$ cat config.mk
export PLATFORM = asap7
export DESIGN_NAME = step_clock_ctrl
export DESIGN_NICKNAME = d
export VERILOG_FILES = /design/src/rtl/step_ctrl_pkg.sv /design/src/rtl/button_debounce.sv /design/src/rtl/step_clock_ctrl.sv
export SDC_FILE = /design/constraint.sdc
export NUM_CORES = 1
export LEC_CHECK = 0
export ABC_AREA = 1
export BUFFER_PORTS_ARGS = -buffer_cell BUFx2_ASAP7_75t_R
export CAP_MARGIN = 20
export CORE_AREA = 1 1 10.1 10.3
export CORNER = BC
export CTS_CLUSTER_SIZE = 8
export DETAILED_ROUTE_END_ITERATION = 10
export DIE_AREA = 0 0 11.1 11.3
export GPL_TIMING_DRIVEN = 1
export MAX_ROUTING_LAYER = M5
export PLACE_DENSITY_LB_ADDON = 0.2
export SLEW_MARGIN = 20
export SYNTH_ARGS = -nofsm -noshare
export SYNTH_HDL_FRONTEND = slang
export SYNTH_SLANG_ARGS = --single-unit
$ cat constraint.sdc
# times in ps, capacitances in fF
create_clock -name clk -period 379 [get_ports clk]
set_input_delay 18.95 -clock clk [delete_from_list [all_inputs] [get_ports clk]]
set_output_delay 18.95 -clock clk [all_outputs]
set_load 2 [all_outputs]
$ cat src/rtl/step_ctrl_pkg.sv
// Shared types for the step clock controller.
//   step_mode_t  : operator-selected mode, sampled when a press is accepted
//   step_state_t : controller FSM state
package step_ctrl_pkg;

  typedef enum logic [1:0] {
    MODE_STEP  = 2'b00,
    MODE_BURST = 2'b01,
    MODE_RUN   = 2'b10,
    MODE_HOLD  = 2'b11
  } step_mode_t;

  typedef enum logic [1:0] {
    IDLE  = 2'b00,
    STEP  = 2'b01,
    BURST = 2'b10,
    RUN   = 2'b11
  } step_state_t;

endpackage

$ cat src/rtl/button_debounce.sv
// Push-button conditioner: 2-flop synchronizer, stability counter, and a
// one-cycle press pulse on each debounced rising edge.
//   clk, reset : clock, async active-high reset
//   button     : raw asynchronous button level
//   press      : one-cycle pulse per accepted press (registered)
//   stable     : debounced button level
module button_debounce #(
  parameter int DEBOUNCE_CYCLES = 5000
) (
  input  logic clk,
  input  logic reset,
  input  logic button,
  output logic press,
  output logic stable
);

  localparam int CNT_W = $clog2(DEBOUNCE_CYCLES + 1);
  localparam logic [CNT_W-1:0] CNT_LAST = CNT_W'(DEBOUNCE_CYCLES - 1);

  if (DEBOUNCE_CYCLES < 1) begin : g_bad_cycles
    $error("DEBOUNCE_CYCLES must be >= 1");
  end

  logic [1:0]       sync_q, sync_d;
  logic [CNT_W-1:0] cnt_q, cnt_d;
  logic             stable_q, stable_d;
  logic             stable_prev_q, stable_prev_d;
  logic             press_q, press_d;

  always_ff @(posedge clk or posedge reset) begin
    if (reset) begin
      sync_q        <= '0;
      cnt_q         <= '0;
      stable_q      <= 1'b0;
      stable_prev_q <= 1'b0;
      press_q       <= 1'b0;
    end else begin
      sync_q        <= sync_d;
      cnt_q         <= cnt_d;
      stable_q      <= stable_d;
      stable_prev_q <= stable_prev_d;
      press_q       <= press_d;
    end
  end

  always_comb begin
    sync_d        = {sync_q[0], button};
    // Counter only advances while the synchronized level disagrees with the
    // accepted level; any agreement restarts the qualification window.
    cnt_d         = '0;
    stable_d      = stable_q;
    if (sync_q[1] != stable_q) begin
      if (cnt_q == CNT_LAST) stable_d = sync_q[1];
      else                   cnt_d    = cnt_q + 1'b1;
    end
    stable_prev_d = stable_q;
    // Edge detect on the registered level, so press lands one cycle after
    // stable rises; a held button can only produce one press.
    press_d       = stable_q & ~stable_prev_q;
  end

  assign press  = press_q;
  assign stable = stable_q;

endmodule

$ cat src/rtl/step_clock_ctrl.sv
// Execution-clock controller for the pipeline CPU. Turns debounced button
// presses into single-cycle step_en clock-enable pulses in single-step,
// N-step burst or free-run mode, and counts issued pulses.
//   clk, reset : clock, async active-high reset
//   button     : raw push-button level
//   mode       : 00 step, 01 burst, 10 run, 11 hold
//   burst_len  : pulse count for burst mode
//   halt       : synchronous stop request (level)
//   step_en    : registered one-cycle CPU clock enable
//   busy       : FSM not IDLE
//   ticks      : wrapping count of issued step_en pulses
module step_clock_ctrl
  import step_ctrl_pkg::*;
#(
  parameter int DEBOUNCE_CYCLES = 5000,
  parameter int RUN_DIV         = 50000,
  parameter int BURST_W         = 8,
  parameter int TICK_W          = 8
) (
  input  logic               clk,
  input  logic               reset,
  input  logic               button,
  input  logic [1:0]         mode,
  input  logic [BURST_W-1:0] burst_len,
  input  logic               halt,
  output logic               step_en,
  output logic               busy,
  output logic [TICK_W-1:0]  ticks
);

  localparam int DIV_W = $clog2(RUN_DIV + 1);
  localparam logic [DIV_W-1:0] DIV_RELOAD = DIV_W'(RUN_DIV - 1);

  if (RUN_DIV < 1) begin : g_bad_div
    $error("RUN_DIV must be >= 1");
  end

  logic press;
  logic unused_stable;

  button_debounce #(
    .DEBOUNCE_CYCLES(DEBOUNCE_CYCLES)
  ) u_debounce (
    .clk   (clk),
    .reset (reset),
    .button(button),
    .press (press),
    .stable(unused_stable)
  );

  step_state_t        state_q, state_d;
  logic [DIV_W-1:0]   div_q, div_d;
  logic [BURST_W-1:0] rem_q, rem_d;
  logic               step_en_q, step_en_d;
  logic [TICK_W-1:0]  ticks_q, ticks_d;
  logic               abort;

  // State register
  always_ff @(posedge clk or posedge reset) begin
    if (reset) begin
      state_q   <= IDLE;
      div_q     <= '0;
      rem_q     <= '0;
      step_en_q <= 1'b0;
      ticks_q   <= '0;
    end else begin
      state_q   <= state_d;
      div_q     <= div_d;
      rem_q     <= rem_d;
      step_en_q <= step_en_d;
      ticks_q   <= ticks_d;
    end
  end

  // Next state. The register contents describe the current cycle: in an
  // active state a pulse is on step_en exactly when div_q is 0.
  always_comb begin
    state_d = state_q;
    div_d   = div_q;
    rem_d   = rem_q;
    abort   = press | halt;
    case (state_q)
      IDLE: begin
        if (press && !halt) begin
          // First pulse lands in the very next cycle for every mode.
          div_d = '0;
          case (step_mode_t'(mode))
            MODE_STEP:  state_d = STEP;
            MODE_BURST: begin
              if (burst_len != '0) begin
                state_d = BURST;
                rem_d   = burst_len;
              end
            end
            MODE_RUN:   state_d = RUN;
            default:    ;
          endcase
        end
      end
      STEP: state_d = IDLE;
      BURST: begin
        // Abort is evaluated first so it also cancels the next due pulse.
        if (abort) begin
          state_d = IDLE;
        end else if (div_q == '0) begin
          rem_d = rem_q - 1'b1;
          div_d = DIV_RELOAD;
          if (rem_q == BURST_W'(1)) state_d = IDLE;
        end else begin
          div_d = div_q - 1'b1;
        end
      end
      RUN: begin
        if (abort)              state_d = IDLE;
        else if (div_q == '0)   div_d   = DIV_RELOAD;
        else                    div_d   = div_q - 1'b1;
      end
      default: state_d = IDLE;
    endcase
  end

  // Outputs. step_en is registered from the next-state view so it is high
  // in exactly the cycles where the FSM is active with a zero divider.
  always_comb begin
    step_en_d = (state_d != IDLE) && (div_d == '0);
    ticks_d   = ticks_q + TICK_W'(step_en_q);
    busy      = (state_q != IDLE);
  end

  assign step_en = step_en_q;
  assign ticks   = ticks_q;

endmodule

==> run metrics, run 1 <==
WL M4 ~47 um; max_cap viols 0; H-tree Lvls 2; most common cell in the netlist INVx1; FF-to-FF setup slack 135 ps; Non-Filler Instances between 500 and 600; Crit path required time between 400 and 500 ps; RSZ-0062 raised after global routing false; area fraction of the dominant cell type after synthesis 0.416; grt ovf 0; DRC 0; first-pass GRT wire length 1320 um; min-delay worst type in -> async; Max Fclk approximately 4 GHz; WL per Instance between 1 and 1.5 um; Netlist Area Pre-Place about 48 sq um; crit path DAT roughly 270 ps; Synth cell types 29; area of the multi-input gates approximately 25 sq um; setup_tns 0 ps; vias per cell approximately 6; die area between 100 and 150 sq um; Row Count 34; cts hold-fix bufs 13; smallest setup slack after layout 135 ps; crit share post-route 0.643; M3 wire len 399 um; clock sinks 53; status finished, final reports clean; fin. max-slew vios 0; final hold violations 0; Fill cells 457; dpl cells between 500 and 600; final net count between 400 and 500; Async S/R FF share, synth 1.00; leakage roughly 29 nW; Worst Path Max Fanout 9; wire length on M2 307 um; pin count of the biggest net entering global routing 30; vias in the first global route about 3,000; leading area contributor after synthesis DFFASRHQNx1; sequential cell area between 20 and 25 sq um; post-DP HPWL roughly 600 um; post-synthesis sequential area ratio 0.416; min Tclk post-route ~240 ps; clk slew on worst S/H paths 39 ps; top cells by instance count after synthesis 65 x INVx1, 59 x NAND2x1, 53 x DFFASRHQNx1, 47 x NOR2x1, 20 x AND3x1; endpoints failing setup 0; Worst IR Drop VDD roughly 2300 uV; DR vias 3,140; CTS tree done; CP Launch Type flip-flop; Worst Reg-to-Reg Cells 9; IO Pins 24; IO buf count 23; Tot GR Track Use 0.106; Setup Slack @ Placement between 100 and 150 ps; Die W around 11 um; Core Area around 83 sq um; Pre-Repair DR Iteration Count 2; CTS buffer count 5; FF+latch count, synth 53; Gates resized, CTS repair 0; routability cong. between 0.6 and 0.7; CTS max path bufs 2; clock skew 6.67 ps; Setup CP Type reg -> reg; area grow syn2layout 15.4%; Cells after Synth 367; Initial DRC Count 70; diode count 0; Worst Tran Pin Value approximately 160 ps; final wirelength 771 um; critical path capture point type flip-flop; share of layout cells above drive strength 1 0.212; prevailing post-synth register cell DFFASRHQNx1; Setup crit start div_q[7]; RR Endpoint rem_q[2]; Worst R2R Start div_q[7]; syn_area_per_cell between 0.1 and 0.15 sq um; Pwr Density approximately 4700 nW/um^2; initial core utilization 0.580; worst skew pair latency approximately 45 ps; Routed Antenna Nets 0; Rel. slew slack 0.513; Die Ht 11.3 um; dominant cells by area after synthesis DFFASRHQNx1 42%, NAND2x1 11%, NOR2x1 8.5%, INVx1 5.9%, AOI21x1 3.9%; post-CTS setup buffers 0; Syn. warnings 1; clock root cell BUFx2
state kept, by name, indices dropped and copies added, names as in the netlist, 2 cells and up:
signal             flops
state_q                2
ticks                  8
rem_q                  8
u_debounce.cnt_q      13
u_debounce.sync_q      2
div_q                 16
cells by family after synthesis:
family	synth area share
AO/OA/AOI/OAI	0.147
XOR/XNOR	0.0365
buffers and inverters	0.0670
flip-flops	0.416
AND/OR/NAND/NOR	0.332
other	0.000906
metrics by stage:
stage / util / area (sq um) / total power [W] / hold WS, ps
3_3_place_gp: 0.649 / 54.1 / 0.000165 / 20.1
5_1_grt: 0.669 / 55.7 / 0.000270 / 3.87
3_5_place_dp: 0.649 / 54.1 / 0.000166 / 20.1
2_1_floorplan: - / 50.6 / 0.000160 / 8.98
6_report: 0.669 / 55.7 / 0.000260 / 5.68
4_1_cts: 0.668 / 55.6 / 0.000262 / 0.707
critical path: stages, from the launching register on:
cell         delay (ps)
DFFASRHQNx1          64
NAND2x1              21
NOR2x2               19
NAND2x1              19
NOR2x2               15
AND2x2               20
AOI21x1              20
INVx3                19
OA21x2               19
OAI21x1               8
layer usage:
layer  global-route usage  share of wire
M3                  0.172           0.52
M4                 0.0168          0.061
M7                      -              0
M5                 0.0184          0.021
M6                      -              0
M2                  0.186           0.40
report_power, final:
part           switching (W)  internal [W]   total, W  leakage (nW)
registers         0.00000111      0.000138   0.000139          5.82
clock network      0.0000716     0.0000243  0.0000959         0.413
logic              0.0000168    0.00000862  0.0000254          22.3
total              0.0000895      0.000171   0.000260          28.5
final cells by class:
| type | instances | share of cell area |
|---|---|---|
| Timing Repair Buffer | 38 | 0.0500 |
| Tap cell | 68 | 0.0356 |
| Multi-Input combinational cell | 243 | 0.447 |
| Clock inverter | 3 | 0.00471 |
| Clock buffer | 5 | 0.00654 |
| Tie cell | 53 | 0.0416 |
| Inverter | 67 | 0.0537 |
| Sequential cell | 53 | 0.361 |
worst max path at each step:
stage	end	slack, ps
after floorplan	step_en	154
after global placement	step_en	143
after detailed placement	step_en	139
after CTS	step_en	134
after global routing	rem_q[2]	124
final	rem_q[2]	135
cell usage in the layout, fill, tap and decap left out, types with 3 or more instances in the layout:
cell,synthesis,routed
OA21x2,9,9
NOR3x1,3,3
INVx3,2,3
NOR2x1,47,47
NAND2x2,5,5
OAI21x1,14,14
DFFASRHQNx1,53,53
BUFx2,2,42
AND2x2,14,14
INVx1,65,65
TIEHIx1,1,53
NAND2x1,59,59
AND3x1,20,20
AO21x1,19,19
AOI21x1,16,16
NOR2x2,8,8
NAND3x1,5,5
XOR2x2,9,9
Power figures use the tool's default switching activity.
==> run 2, diff against run 1 <==
Clock period 379 ps to 240 ps, I/O delays scaled along.
==> run 2 against run 1 <==
Effect of this change: the run now ends with hold timing unresolved; combinational power rose by 59%; design area rose by 2.3%; sequential share of layout area fell by 0.80 points; critical endpoint unchanged; largest cell class unchanged; highest routed layer unchanged.
==> run metrics, run 2 (same netlist as run 1, synthesis figures left out) <==
grt M3 use 0.187 (+0.0159); final net count 486 (+2.3%); vias in the first global route 3,196 (+7.3%); critical path's most frequent cell NAND2x1; final wirelength 805 um (+4.4%); M4 usage 0.0161 (-0.000646); routability cong. 0.603 (-4.6%); die area 125 sq um (unchanged); fin. max-slew vios 0 (unchanged); Die W 11.1 um (unchanged); CTS max path bufs 2 (unchanged); initial core utilization 0.580 (unchanged); Pre-Repair DR Iteration Count 3 (+1); vias per cell 6.01 (+1.5%); diode count 0 (unchanged); DRC 0 (unchanged); area of the multi-input gates 24.9 sq um (unchanged); crit path DAT 262 ps (-12 ps); most frequent cells in the layout 65 x INVx1, 59 x NAND2x1, 53 x DFFASRHQNx1, 53 x TIEHIx1, 47 x NOR2x1; commonest non-fill, non-tap cell in the layout INVx1; share of layout cells above drive strength 1 0.230 (+0.0183); Worst Hold Margin -1.96 ps (-7.64 ps); grt peak-use layer M2; min-delay worst type in -> async; CTS buffer count 5 (unchanged); Worst IR Drop VDD 3740 uV (+62%); H-tree Lvls 2 (unchanged); Core Area 83.3 sq um (unchanged); Row Count 34 (unchanged); Pwr Density 8030 nW/um^2 (+72%); clock root cell BUFx2; Gates resized, CTS repair 0 (unchanged); Die Ht 11.3 um (unchanged); max_cap viols 0 (unchanged); area grow syn2layout 18.0%; RR Endpoint rem_q[2]; clock skew 4.62 ps (-2.05 ps); CP Launch Type flip-flop; top flop regs div_q (16), u_debounce.cnt_q (13); Worst Tran Pin Value 119 ps (-36.5 ps); setup_tns 0 ps (unchanged); crit path cell chain NAND2x1, NOR2x1, NAND2x1, NOR2x2, AND2x2, AOI21x1, INVx3, OA21x2, OAI21x1; max reg flops 16 (unchanged); Initial DRC Count 90 (+29%); first-pass GRT wire length 1410 um (+6.6%); Worst R2R Start div_q[9]; Max stage delay cell, worst path DFFASRHQNx1; clk slew on worst S/H paths 34 ps (-6 ps); Rel. slew slack 0.627 (+0.114); clock sinks 53 (unchanged); critical path capture point type flip-flop; Worst Path Max Fanout 9 (unchanged); DR vias 3,254 (+3.6%); leakage 30.2 nW (+5.9%); M2 Use GR 0.196 (+0.00951); final hold violations 6 (+6); IO buf count 23 (unchanged); Crit path required time 269 ps (-140 ps); M3 wire len 423 um (+6.0%); Worst Reg-to-Reg Cells 9 (unchanged); sequential cell area 20.1 sq um (unchanged); grt ovf 0 (unchanged); WL M4 54 um (+15%); Final Util 0.684 (+0.0152); wire length on M2 310 um (+0.98%); max incr delay on CP 56 ps (-8 ps); post-DP HPWL 622 um (+1.3%); FF-to-FF setup slack 8 ps (-128 ps); min Tclk post-route 232 ps (-11.4 ps); CTS tree done; status complete, but fails checks; Max Fclk 4.30 GHz (+4.9%); endpoints failing setup 0 (unchanged); Tot GR Track Use 0.112 (+0.00678); Fill cells 473 (+3.5%); Top reg by flops div_q; worst skew pair latency 42 ps (-3 ps); pin count of the biggest net entering global routing 54 (+80%); failing checks hold timing; crit share post-route 0.969 (+0.325); RSZ-0062 raised after global routing false; IO Pins 24 (unchanged); Routed Antenna Nets 0 (unchanged); WL per Instance 1.49 um (+2.3%); Setup CP Type reg -> reg
[run 2: cell types whose count changed in the layout (fill, tap and decap cells not counted)]
cell and change:
BUFx3 +10, INVx4 -1, INVx3 -1, INVx5 -1, BUFx2 +1, BUFx8 +2
BUFx12 +1
[run 2: area by class of cell]
type / count / area share
multi-input combinational: 243 / 0.437
sequential: 53 / 0.353
timing repair buffer: 49 / 0.0655
inverter: 67 / 0.0525
tie: 53 / 0.0407
tap: 68 / 0.0348
clock buffer: 8 / 0.0166
[run 2: critical path, delay by kind of cell (launching register included)]
family / cells / cell delay [ps]
AOI/OAI and AO/OA: 3 / 48
and+or+nand+nor: 5 / 94
buffers and inverters: 1 / 19
DFF: 1 / 56
[run 2: timing repair]
| action | 4_1_cts | 5_1_grt |
|---|---|---|
| hold buffers | 15 | 0 |
| hold endpoints to repair | 10 | 0 |
| setup buffers | 0 | 0 |
[run 2: power breakdown]
group / switching [W] / internal, W
combinational: 0.0000266 / 0.0000138
sequential: 0.00000169 / 0.000217
clock: 0.000104 / 0.0000946
total: 0.000132 / 0.000326
[run 2: per-layer routing]
metal  vias to the layer above  part of all wire
M7                           -                 0
M6                           0                 0
M5                           0             0.020
M4                          16             0.067
M3                         141              0.53
M2                        1799              0.39
M1                        1298                 -
[run 2: how the worst max path moves through the flow]
stage | startpoint | endpoint | slack (ps)
after floorplan | div_q[0] | step_en | 15
after global placement | div_q[9] | rem_q[2] | 20
after detailed placement | div_q[9] | rem_q[2] | 15
after CTS | div_q[9] | rem_q[2] | 9
after global routing | div_q[9] | rem_q[2] | 2
final | div_q[9] | rem_q[2] | 8
[run 2: stage by stage]
step	std cells	area, sq um	total power, W	setup WS [ps]	hold WS (ps)
2_1_floorplan	419	50.6	0.000252	14.9	2.03
6_report	541	57.0	0.000458	7.53	-1.96
3_3_place_gp	518	54.9	0.000261	20.0	13.2
3_5_place_dp	518	54.9	0.000261	15.0	13.1
4_1_cts	541	57.0	0.000461	8.74	1.71
5_1_grt	541	57.0	0.000472	2.34	1.67
==> run 3, diff against run 2 <==
Settings changed: CORE_AREA 1 1 10.1 10.3 to 1 1 10.4 10.6, DIE_AREA 0 0 11.1 11.3 to 0 0 11.4 11.6, HOLD_SLACK_MARGIN set to 5.0, SYNTH_HIERARCHICAL set to 1, SYNTH_MINIMUM_KEEP_SIZE set to 0.
==> run 3 against run 2 <==
Effect of this change: the run now ends clean; power down 8.6%; synthesized area rose by 7.3%; setup slack got worse by 0.31 ps; count of clock-buffer cells in the layout decreased by 2; register-to-register slack hardly changed; clock skew increased by 0.28 ps; critical path depth rose by 1; largest cell class unchanged; largest power group unchanged; maximum frequency decreased by 0.13%; clock power is 24% lower.
==> run metrics, run 3 <==
status finished, final reports clean; share of layout cells above drive strength 1 0.272 (+0.0417); Worst Tran Pin Value 115 ps (-4.73 ps); cell family with most CP delay simple AND/OR/NAND/NOR gates; diode count 0 (unchanged); Die W 11.4 um (+2.7%); Cells after Synth 387 (+5.4%); worst skew pair latency 44 ps (+2 ps); crit share post-route 0.970 (+0.00129); clock root cell BUFx2; final net count 520 (+7.0%); Worst Path Max Fanout 7 (-2); min Tclk post-route 233 ps (+0.310 ps); pin count of the biggest net entering global routing 20 (-63%); clock skew 4.91 ps (+0.283 ps); max_cap viols 0 (unchanged); grt ovf 0 (unchanged); fin. max-slew vios 0 (unchanged); Setup Slack @ Placement 10.4 ps (-4.66 ps); CTS max path bufs 2 (unchanged); Top reg by flops div_q; clk slew on worst S/H paths 36 ps (+2 ps); CTS tree done; leading area contributor after synthesis DFFASRHQNx1; dominant cells by area after synthesis DFFASRHQNx1 39%, NOR2x1 10%, NAND2x1 8.8%, INVx1 5.2%, AOI21x1 5.2%; endpoints failing setup 0 (unchanged); setup_tns 0 ps (unchanged); Routed Antenna Nets 0 (unchanged); CTS buffer count 5 (unchanged); Final Util 0.693 (+0.00897); FF+latch count, synth 53 (unchanged); critical path capture point type flip-flop; final wirelength 842 um (+4.6%); RSZ-0062 raised after global routing false; share of power burned in registers 0.524 (+0.046); power share of the clock group 0.358 (-0.075); Async S/R FF share, synth 1.00 (unchanged); most common cell in the netlist INVx1; Max stage delay cell, worst path DFFASRHQNx1; Max Fclk 4.30 GHz (-0.13%); P_sw 0.000143 W (+8.0%); vias per cell 5.86 (-2.5%); crit path DAT 274 ps (+13 ps); Netlist Area Pre-Place 51.8 sq um (+7.3%); Syn. warnings 33 (+32); CP Buf/Inv Count 1 (unchanged); smallest setup slack after layout 7.22 ps (-0.310 ps); max reg flops 16 (unchanged); vias in the first global route 3,308 (+3.5%); commonest non-fill, non-tap cell in the layout INVx1; die area 132 sq um (+5.4%); post-DP HPWL 650 um (+4.5%); Worst Hold Margin 7.49 ps (+9.45 ps); internal power 0.000276 W (-15%); M3 wire len 453 um (+7.1%); DRC 0 (unchanged); critical path's most frequent cell NOR2x2; min-delay worst type in -> reg; Initial DRC Count 74 (-18%); initial core utilization 0.587 (+0.00729); DR vias 3,384 (+4.0%); Pre-Repair DR Iteration Count 2 (-1); combinational power share 0.118 (+0.030); top flop regs div_q (16), u_debounce/cnt_q (13); Tot GR Track Use 0.106 (-0.00629); Net Sw Frac 0.341 (+0.0524); WL M4 48 um (-11%); Worst IR Drop VDD 2670 uV (-29%); area grow syn2layout 18.1% (about the same); WL per Instance 1.46 um (-1.9%); wire length on M2 319 um (+2.9%); Crit path required time 282 ps (+13 ps); clock sinks 53 (unchanged); leakage 32.0 nW (+5.7%); Synth cell types 28 (-3.4%); post-synthesis sequential area ratio 0.388 (-0.0284); Core Area 88.3 sq um (+6.0%); routability cong. 0.599 (-0.68%); syn_area_per_cell 0.134 sq um (+1.8%); prevailing post-synth register cell DFFASRHQNx1; crit path cell chain NAND2x2, NOR2x2, NAND2x2, NOR2x2, AOI21x1, INVx4, OAI21x1, NOR2x2, NAND3x1, NOR2x2; uppermost routed layer M5; area fraction of the dominant cell type after synthesis 0.388 (-0.0284); cell area after placement 58.4 sq um (+6.2%); most frequent cells in the layout 62 x INVx1, 61 x NOR2x1, 57 x BUFx2; max incr delay on CP 58 ps (+2 ps); Rel. slew slack 0.642 (+0.0148); final hold violations 0 (-6); IO Pins 24 (unchanged); Row Count 35 (+2.9%); Final Cell Area 61.2 sq um (+7.4%); Die Ht 11.6 um (+2.7%); Setup CP Type reg -> reg; Pwr Density 6840 nW/um^2 (-15%); H-tree Lvls 2 (unchanged); top cells by instance count after synthesis 62 x INVx1, 61 x NOR2x1, 53 x DFFASRHQNx1, 52 x NAND2x1, 23 x AOI21x1; IO buf count 23 (unchanged); Fill cells 461 (-2.5%); CP Launch Type flip-flop; first-pass GRT wire length 1460 um (+3.3%)
-- run 3: changes by cell type in the layout (fill, tap and decap cells not counted), moves of 5 or more --
cell	change
BUFx2	+14
NOR2x1	+14
AND3x1	-10
AOI21x1	+7
NAND2x1	-7
OAI21x1	+6
AO21x1	-5
NAND2x2	+5
NAND3x1	+5
NOR2x2	+5
-- run 3: logic make-up (layout without fill, tap and decap cells) --
logic type      Yosys count  in the layout  synth area share
flops                    53             53             0.388
other cells               2             53           0.00169
simple gates            184            184             0.366
xor+xnor                 13             13            0.0402
compound gates           66             66             0.141
buf+inv                  69            138            0.0641
-- run 3: power groups by stage --
stage | combinational (W) | clock (W) | sequential (W)
detailed placement | 0.0000389 | 0 | 0.000226
CTS | 0.0000486 | 0.000153 | 0.000219
finish | 0.0000494 | 0.000150 | 0.000219
floorplan | 0.0000285 | 0 | 0.000226
global placement | 0.0000385 | 0 | 0.000226
global route | 0.0000524 | 0.000160 | 0.000219
-- run 3: area by class of cell --
| type | count | area, sq um | share of cell area |
|---|---|---|---|
| Clock buffer | 6 | 0.437 | 0.00715 |
| Clock inverter | 2 | 0.175 | 0.00286 |
| Inverter | 67 | 3.03 | 0.0496 |
| Multi-Input combinational cell | 263 | 28.3 | 0.463 |
| Sequential cell | 53 | 20.1 | 0.328 |
| Tap cell | 70 | 2.04 | 0.0334 |
| Tie cell | 53 | 2.32 | 0.0379 |
| Timing Repair Buffer | 63 | 4.77 | 0.0779 |
-- run 3: per-layer routing --
| metal | up-vias | GRT usage |
|---|---|---|
| M1 | 1373 | - |
| M2 | 1872 | 0.178 |
| M3 | 114 | 0.180 |
| M4 | 25 | 0.0154 |
| M5 | 0 | 0.0199 |
| M6 | 0 | - |
| M7 | - | - |
-- run 3: what timing repair did --
item | 4_1_cts | 5_1_grt
gates resized for setup | 0 | 0
setup endpoints to repair | 0 | 5
endpoints found under the hold margin | 45 | 0
hold buffers | 28 | 0
setup buffers | 0 | 2
-- run 3: worst min-delay path: cells and delay by family --
| kind | cells | cell delay (ps) |
|---|---|---|
| buffers and inverters | 2 | 21 |
| AOI/OAI and AO/OA | 1 | 10 |
| and+or+nand+nor | 2 | 23 |
-- run 3: path summary, 6_finish.rpt --
check | startpoint | cells after the start | slack (ps) | endpoint
max | div_q[0] | 10 | 7 | step_en
min in group asynchronous | reset | 4 | 12 | u_debounce/cnt_q[0]
max reg2reg | div_q[0] | 10 | 7 | step_en
min reg2reg | u_debounce/sync_q[0] | 1 | 29 | u_debounce/sync_q[1]
min | halt | 5 | 7 | div_q[3]
max in group asynchronous | reset | 5 | 153 | div_q[5]
-- run 3: metrics by stage --
| stage | std cells | power, W |
|---|---|---|
| after floorplan | 438 | 0.000255 |
| after global placement | 539 | 0.000265 |
| after detailed placement | 539 | 0.000265 |
| after CTS | 575 | 0.000421 |
| after global routing | 577 | 0.000432 |
| final | 577 | 0.000418 |
